<file path="config.mk">
export PLATFORM = ihp-sg13g2
export DESIGN_NAME = chatter_counter
export DESIGN_NICKNAME = d
export VERILOG_FILES = /design/src/rtl/chatter_counter.sv
export SDC_FILE = /design/constraint.sdc
export NUM_CORES = 1
export LEC_CHECK = 0
export ABC_AREA = 1
export BUFFER_PORTS_ARGS = -buffer_cell sg13g2_buf_2
export CAP_MARGIN = 20
export CORE_AREA = 24 24 87 90
export CTS_CLUSTER_DIAMETER = 150
export DETAILED_ROUTE_END_ITERATION = 16
export DIE_AREA = 0 0 111 114
export PLACE_DENSITY_LB_ADDON = 0.2
export SLEW_MARGIN = 30
export SYNTH_ARGS = -nofsm -noshare
export SYNTH_HDL_FRONTEND = slang
export SYNTH_SLANG_ARGS = --single-unit
</file>
<file path="constraint.sdc">
create_clock -name chatterclock -period 1.8 [get_ports chatterclock]
set_clock_uncertainty 0.15 [all_clocks]
set_input_delay 0 -clock chatterclock [delete_from_list [all_inputs] [get_ports chatterclock]]
set_output_delay 0 -clock chatterclock [all_outputs]
set_load 0.01 [all_outputs]
</file>
<file path="src/rtl/chatter_counter.sv">
// Switch debouncer: two-flop synchronizer, stability counter, and a run/stop flag
// that toggles on every accepted press.
module chatter_counter #(
  parameter int unsigned THRESHOLD = 200
) (
  input  logic       chatterclock,
  input  logic       chatterreset,
  input  logic       switchin,
  output logic       ispressed,
  output logic       enabled,
  output logic [7:0] count
);

  localparam logic [7:0] LastCount = 8'(THRESHOLD - 1);

  logic       sync1_q, sync2_q;
  logic       pressed_q, pressed_d;
  logic       enabled_q, enabled_d;
  logic [7:0] count_q, count_d;

  always_comb begin
    pressed_d = pressed_q;
    enabled_d = enabled_q;
    count_d   = 8'd0;
    if (sync2_q != pressed_q) begin
      // The >= guards against ever running past the last count.
      if (count_q >= LastCount) begin
        pressed_d = sync2_q;
        enabled_d = enabled_q ^ sync2_q;
      end else begin
        count_d = count_q + 8'd1;
      end
    end
  end

  always_ff @(posedge chatterclock) begin
    if (chatterreset) begin
      sync1_q   <= 1'b0;
      sync2_q   <= 1'b0;
      pressed_q <= 1'b0;
      enabled_q <= 1'b0;
      count_q   <= 8'd0;
    end else begin
      sync1_q   <= switchin;
      sync2_q   <= sync1_q;
      pressed_q <= pressed_d;
      enabled_q <= enabled_d;
      count_q   <= count_d;
    end
  end

  assign ispressed = pressed_q;
  assign enabled   = enabled_q;
  assign count     = count_q;

endmodule

</file>
==> reports/results.ini, run 1 <==
[worst_setup_path]
path_delay_family = simple AND/OR/NAND/NOR gates
slowest_stage = nand3_1
cp.depth = 5
endpoint_kind = register
path_common_cell = nand3_1
path_max_fanout = 8
path_cells = nand3_1, nand3_1, nand2_2, nand3_1, nor2_1
cp.arrival_ps = 1240
critPathLaunchType = register
required_ps = 1680
r2r_cells = 5
path_class = register to register
crit_buf_inv = 0
slowest_delay_ps = 350

[floorplan]
pin_count = 13
rows = 16
num_tap_cells = 0
dieWidth_um = 111
die_y_um = 114
die_area_mm2 = 0.0127
core_area_mm2 = 0.00380
initial_core_util = 0.269

[sta]
worstMarginPinSlew_ps = 419
fin_crit_sh = 0.758
rsz0062_at_grt = false
finalHoldViolCount = 0
slew_headroom = 0.833
fanout_violations = 0
finalSetupTns_ps = 0
fin_ws_ps = 436
layout_min_cycle_time_ps = 1360
fmax_mhz = 733
setup_viol_count_final = 0
report.final.slew_viol_count = 0

[global_routing]
overflow = 0
grtUsageTotal = 0.0197
grt_pass1_wl_mm = 2.61
grt_pass1_vias = 454
grt_max_degree = 9
antenna_found_initial = 0

[power]
cellLeakagePower_uw = 0.161
ir_drop_v = 0.00219
finalPower_uw = 459
p_per_area_mw_per_mm2 = 365

[final_layout]
multi_input_area_um2 = 374
fill_cells = 262
layout_commonest_cell = buf_2
layout-drive-gt1-share = 0.259
design_area_mm2 = 0.00126
final-seq-area_um2 = 588
utilization = 0.330
num-nets-final = 90
n_antenna_cell = 0
final_cell_mix = buf_2 (15), dfrbpq_1 (12), tiehi (12)
syn2layout_area_growth_pct = 22.9

[clocking]
cts_buffers = 3
cts_root_buf = buf_2
htree_levels = 1
clkTransAtPathRegs_ps = 70
clk_latency_ps = 170
cts_max_path_buffers = 2
numClockSinks = 12
cts_tree = built

[placed_design]
dpl_cell_area_mm2 = 0.00120
routabilityCongestion = 0.489
io_buffers = 12
pre_cts_slack_ps = 454
place_hpwl_mm = 1.22

[worst_hold_path]
hold_class = register to register
hold_depth = 1

[drt]
wl_mm = 1.55
via_per_inst = 4.74
avgRoutedWirePerCell_um = 18.2
vias = 403
drc = 0
ant_nets = 0
first_pass_iters = 3
drt_iter0_drc = 28

[job]
maxCapViolCount = 0

[synth]
synth.largest_area_cell = dfrbpq_1
syn_inst = 58
ys_ff_latch = 12
yosysUniqueCellTypes = 17
yosys-top-cells-area = dfrbpq_1 (58%), nor3_2 (8.0%), nor2_1 (7.8%), inv_1 (3.7%), nand3_1 (3.6%)
synth_area_mm2 = 0.00102
yosys_warnings = 1
yosysSeqAreaShare = 0.575
syn_avg_cell_area_um2 = 17.6
yosys.area.top_type_share = 0.575

[outcome]
outcome = complete, no violations

==> cells in the mapped netlist <==
| cell | n |
|---|---|
| nor3_2 | 5 |
| nand4_1 | 1 |
| a21oi_1 | 2 |
| xnor2_1 | 1 |
| nand3_1 | 4 |
| dfrbpq_1 | 12 |
| nor3_1 | 2 |
| nand2_1 | 3 |
| xor2_1 | 1 |
| inv_1 | 7 |
| nor4_2 | 1 |
| nand2_2 | 1 |
| nor2_1 | 11 |
| tiehi | 1 |
| buf_4 | 1 |
| nand2b_1 | 1 |
| nor2b_1 | 4 |
==> cells by family after synthesis <==
group	count (synthesis)	synth area share
and+or+nand+nor	33	0.320
DFF	12	0.575
buffers and inverters	8	0.0515
AOI/OAI and AO/OA	2	0.0178
xor gates and xnor gates	2	0.0284
other	1	0.00710
==> state kept, by name (all words and copies together), names as in the netlist <==
signal,cells
ispressed,1
sync2_q,1
count,8
enabled,1
sync1_q,1
==> stage by stage <==
step	std cells	hold WS, ps
floorplan	69	-97.2
global placement	80	-9.97
detailed placement	80	-5.33
CTS	85	122
global route	85	140
finish	85	118
==> metal layers <==
metal | wire length, um | track usage | up-vias | share of wire
Metal1 | - | - | 236 | -
Metal5 | 0 | 0 | - | 0
Metal3 | 732 | 0.0341 | 2 | 0.47
Metal2 | 810 | 0.0463 | 165 | 0.52
Metal4 | 3 | 0 | 0 | 0.0019
==> layout make-up <==
cell class                 count  area share
sequential                    12       0.468
multi-input combinational     37       0.298
timing repair buffer          14       0.113
tie                           12      0.0694
inverter                       7      0.0303
clock buffer                   3      0.0217
==> worst reg2reg max path: cells and delay by family (launching register included) <==
family | cells | stage delay, ps
flops | 1 | 230
simple gates | 5 | 840
==> power by group <==
group	internal [uW]	total, uW	switching, uW
Clock	33.4	85.8	52.3
Combinational	5.76	12.1	6.32
Sequential	360	361	1.05
==> final timing paths <==
| check | from | to | slack [ps] |
|---|---|---|---|
| worst min-delay path | sync1_q | sync2_q | 120 |
| worst max-delay path | count[0] | count[6] | 440 |
| worst min register to register | sync1_q | sync2_q | 120 |
| worst max register to register | count[0] | count[6] | 440 |
==> what timing repair did <==
action	4_1_cts	5_1_grt
resized for setup	0	0
setup buffers	0	0
endpoints found under the hold margin	4	0
hold buffers	2	0
Note: power is estimated with default switching activity, not from simulation.
==> inputs of run 2 (changes only) <==
--- a/config.mk
+++ b/config.mk
@@ -5,7 +5,7 @@
 export SDC_FILE = /design/constraint.sdc
 export NUM_CORES = 1
 export LEC_CHECK = 0
-export ABC_AREA = 1
+export ABC_AREA = 0
 export BUFFER_PORTS_ARGS = -buffer_cell sg13g2_buf_2
 export CAP_MARGIN = 20
 export CORE_AREA = 24 24 87 90
==> constraint.sdc (replaced) <==
create_clock -name chatterclock -period 1.3 [get_ports chatterclock]
set_clock_uncertainty 0.15 [all_clocks]
set_input_delay 0 -clock chatterclock [delete_from_list [all_inputs] [get_ports chatterclock]]
set_output_delay 0 -clock chatterclock [all_outputs]
set_load 0.01 [all_outputs]
==> reports/results.ini, run 2 <==
[outcome]
outcome = complete, no violations

[final_layout]
final_cell_mix = buf_2 (15), dfrbpq_1 (12), tiehi (12)
num-nets-final = 87
multi_input_area_um2 = 412
layout_commonest_cell = buf_2
syn2layout_area_growth_pct = 24.5
final-seq-area_um2 = 588
n_antenna_cell = 0
largest_reg_flops = 8
layout-drive-gt1-share = 0.207
fill_cells = 252

[clocking]
numClockSinks = 12
postCtsSetupRepairBufs = 0
htree_levels = 1
clk_latency_ps = 160
clkTransAtPathRegs_ps = 70
cts_tree = built
cts_buffers = 3
cts_max_path_buffers = 2
cts_root_buf = buf_2

[power]
finalPower_uw = 638
clkPwrFrac = 0.188
cellLeakagePower_uw = 0.162
p_sw_frac = 0.131
ir_drop_v = 0.00371
switchingPower_uw = 83.4
intPower_uw = 555
p_per_area_mw_per_mm2 = 502
p_comb_frac = 0.029
pwr-share-seq = 0.783

[synth]
yosys.area.top_type_share = 0.576
yosysUniqueCellTypes = 20
yosysMostFrequentCell = dfrbpq_1
synth_xor_area_frac = 0.0853
syn_inst = 54
ys.flop_type = dfrbpq_1
ys_ff_latch = 12
synth_comb_area_leader = simple AND/OR/NAND/NOR gates
synth_area_mm2 = 0.00102
yosys-top-cells-area = dfrbpq_1 (58%), xor2_1 (5.7%), nor2_1 (5.0%), nor2b_1 (4.4%), nand2b_1 (3.6%)
synth.largest_area_cell = dfrbpq_1
synth_compound_area_frac = 0.0639
synthSimpleGateAreaFrac = 0.236
synthMuxAreaShare = 0.0178
syn_avg_cell_area_um2 = 18.9
yosys_warnings = 1
synthTopCellsByCount = dfrbpq_1 (12), nor2_1 (7), nor2b_1 (5)
yosysSeqAreaShare = 0.576

[global_routing]
grtUsageTotal = 0.0189
overflow = 0
grt_pass1_vias = 412
grt_pass1_wl_mm = 2.54
grt_max_degree = 8
antenna_found_initial = 0

[worst_hold_path]
hold_class = register to register

[worst_setup_path]
critPathLaunchType = register
cp.arrival_ps = 1070
path_class = register to register
slowest_stage = dfrbpq_1
path_max_fanout = 7
required_ps = 1200
slowest_delay_ps = 240
endpoint_kind = register
path_cells = and3_1, o21ai_1, or3_2, a21oi_1

[sta]
fmax_mhz = 857
slew_headroom = 0.917
fanout_violations = 0
finalHoldViolCount = 0
rsz0062_at_grt = false
worstMarginPinSlew_ps = 208
finalSetupTns_ps = 0
fin_crit_sh = 0.898
report.final.slew_viol_count = 0
setup_viol_count_final = 0
layout_min_cycle_time_ps = 1170

[floorplan]
rows = 16
pin_count = 13
die_area_mm2 = 0.0127
core_area_mm2 = 0.00380
die_y_um = 114
num_tap_cells = 0
dieWidth_um = 111
initial_core_util = 0.269

[placed_design]
io_buffers = 12
routabilityCongestion = 0.479

[drt]
first_pass_iters = 2
vias = 396
avgRoutedWirePerCell_um = 19.3
via_per_inst = 4.83
drc = 0
wl_mm = 1.58
ant_nets = 0
drt_iter0_drc = 23

[job]
maxCapViolCount = 0

[run 2: cell types whose count changed in the layout (fill, tap and decap cells not counted), sizes merged, moves of 2 or more]
| cell | previous run | this run |
|---|---|---|
| inv | 7 | 0 |
| nor3 | 7 | 0 |
| nor2 | 11 | 7 |
| o21ai | 0 | 4 |
| nand2b | 1 | 4 |
| nand3 | 4 | 1 |
| xor2 | 1 | 4 |
| or3 | 0 | 2 |
[run 2: per-stage QoR]
stage                     std cells  setup WS (ps)  hold WS [ps]  cell area, um2  utilization
after floorplan                  65            210         -97.3            1100            -
after global placement           76            152          5.02            1200        0.314
after detailed placement         76            141          7.78            1200        0.314
after CTS                        82            116           120            1270        0.334
after global routing             82           42.8           130            1270        0.334
final                            82            133           117            1270        0.334
[run 2: power groups by stage]
stage	logic [uW]	clock network [uW]	registers (uW)
4_1_cts	18.4	130	498
5_1_grt	20.9	146	497
6_report	18.8	120	500
2_1_floorplan	8.41	0	509
3_3_place_gp	13.3	0	509
3_5_place_dp	13.2	0	510
[run 2: cells by family after synthesis]
group                  Yosys count
flip-flops                      12
XOR/XNOR                         6
multiplexers                     1
buffers and inverters            1
AO/OA/AOI/OAI                    7
AND/OR/NAND/NOR                 26
other                            1
[run 2: metal layers]
metal   track usage  routed length [um]
Metal2       0.0432                 796
Metal3       0.0335                 768
Metal4            0                  19
Metal5            0                   0
[run 2: area by class of cell]
cell class / count / area share
clock buffers: 3 / 0.0214
multi-input cells: 40 / 0.324
flip-flops and latches: 12 / 0.462
repair buffers: 15 / 0.124
tie cells: 12 / 0.0685
[run 2: final timing paths]
check             startpoint      end  slack, ps  depth (start not counted)
hold / removal       sync1_q  sync2_q        120                          1
setup reg to reg    count[0]  enabled        130                          4
hold reg to reg      sync1_q  sync2_q        120                          1
setup / recovery    count[0]  enabled        130                          4
[run 2: repair_timing]
action | 4_1_cts | 5_1_grt
endpoints found under the hold margin | 12 | 0
hold buffers | 3 | 0
gates resized for setup | 0 | 0
[run 2: worst max-delay path: cells and delay by family, from the launching register on]
kind	cells	cell delay (ps)
compound gates	2	230
flops	1	240
simple gates	2	420
==> inputs of run 3 (changes only) <==
--- a/config.mk
+++ b/config.mk
@@ -7,11 +7,11 @@
 export LEC_CHECK = 0
 export ABC_AREA = 0
 export BUFFER_PORTS_ARGS = -buffer_cell sg13g2_buf_2
-export CAP_MARGIN = 20
 export CORE_AREA = 24 24 87 90
 export CTS_CLUSTER_DIAMETER = 150
 export DETAILED_ROUTE_END_ITERATION = 16
 export DIE_AREA = 0 0 111 114
+export GPL_TIMING_DRIVEN = 0
 export PLACE_DENSITY_LB_ADDON = 0.2
 export SLEW_MARGIN = 30
 export SYNTH_ARGS = -nofsm -noshare
==> reports/results.ini, run 3 (same netlist as run 2, synthesis figures left out) <==
[sta]
layout_min_cycle_time_ps = 1190
fanout_violations = 0
setup_viol_count_final = 0
fin_crit_sh = 0.915
fin_ws_ps = 110
report.final.slew_viol_count = 0
fmax_mhz = 841
worstMarginPinSlew_ps = 224
finalSetupTns_ps = 0
finalHoldViolCount = 0
slew_headroom = 0.911
rsz0062_at_grt = false
holdWs_ps = 119

[worst_setup_path]
cp-startpoint = count[3]
critPathLaunchType = register
cp.arrival_ps = 1100
r2r_slack_ps = 110
required_ps = 1210
path_class = register to register
reg2reg_to = ispressed
endpoint_kind = register
endpoint = ispressed
r2r_cells = 4
path_max_fanout = 6
worstReg2RegStart = count[3]

[placed_design]
pre_cts_slack_ps = 130
dpl_cell_area_mm2 = 0.00121
place_hpwl_mm = 1.24
routabilityCongestion = 0.478
io_buffers = 12

[clocking]
hold_buffers = 3
cts_root_buf = buf_2
cts_tree = built
postCtsSetupRepairBufs = 0
ctsResizeCount = 0
clk_latency_ps = 170
cts_max_path_buffers = 2
cts_buffers = 3
clkTransAtPathRegs_ps = 70
numClockSinks = 12
htree_levels = 1

[drt]
vias = 415
via_per_inst = 5.00
first_pass_iters = 4
avgRoutedWirePerCell_um = 19.0
drc = 0
wl_mm = 1.58
drt_iter0_drc = 17
ant_nets = 0

[power]
ir_drop_v = 0.00266
p_per_area_mw_per_mm2 = 498
cellLeakagePower_uw = 0.160

[final_layout]
layout-drive-gt1-share = 0.217
largest_reg_flops = 8
design_area_mm2 = 0.00129
final_cell_mix = buf_2 (15), dfrbpq_1 (12), tiehi (12)
num-nets-final = 88
layout_commonest_cell = buf_2
syn2layout_area_growth_pct = 25.9
n_antenna_cell = 0

[global_routing]
grt_max_degree = 8
grtUsageTotal = 0.0198
antenna_found_initial = 0
overflow = 0
grt_pass1_wl_mm = 2.71
grt_pass1_vias = 454

[worst_hold_path]
hold_depth = 1
hold_path.startpoint = sync1_q
hold_class = register to register

[floorplan]
die_area_mm2 = 0.0127
num_tap_cells = 0
core_area_mm2 = 0.00380
rows = 16
die_y_um = 114
dieWidth_um = 111
initial_core_util = 0.269
pin_count = 13

[job]
maxCapViolCount = 0

[outcome]
outcome = complete, no violations

## run 3: cell types whose count changed in the layout (fill, tap and decap cells not counted)
cell   delta
buf_4     +1
## run 3: report_power, final
part	switching, uW	total [uW]	internal (uW)
Clock	76.3	123	46.3
Combinational	8.64	18.8	10.2
Sequential	1.32	499	498
## run 3: worst max-delay path: stages (launching register included)
cell,delay (ps)
dfrbpq_1,240
or3_1,200
o21ai_1,210
mux2_1,210
nor2b_1,70
## run 3: how the worst min path moves through the flow
stage | to | slack (ps)
finish | sync2_q | 120
floorplan | enabled | -100
global placement | sync1_q | 3
global route | sync2_q | 130
CTS | sync2_q | 120
detailed placement | sync1_q | 8
## run 3: final cells by class
cell class	count	area, um2
flip-flops and latches	12	588
multi-input cells	40	412
fillers	264	2520
clock buffers	3	27.2
plain buffers	1	14.5
repair buffers	15	158
tie cells	12	87.1
## run 3: per-layer routing
metal / routed length, um / vias up / track usage
Metal1: - / 235 / -
Metal5: 0 / - / 0
Metal2: 806 / 178 / 0.0455
Metal4: 8 / 0 / 0
Metal3: 767 / 2 / 0.0350
## run 3: per-stage QoR
stage	total power [uW]	std cells	utilization
finish	641	83	0.338
global route	663	83	0.338
CTS	645	83	0.338
detailed placement	523	77	0.318
global placement	523	77	0.318
floorplan	518	65	-
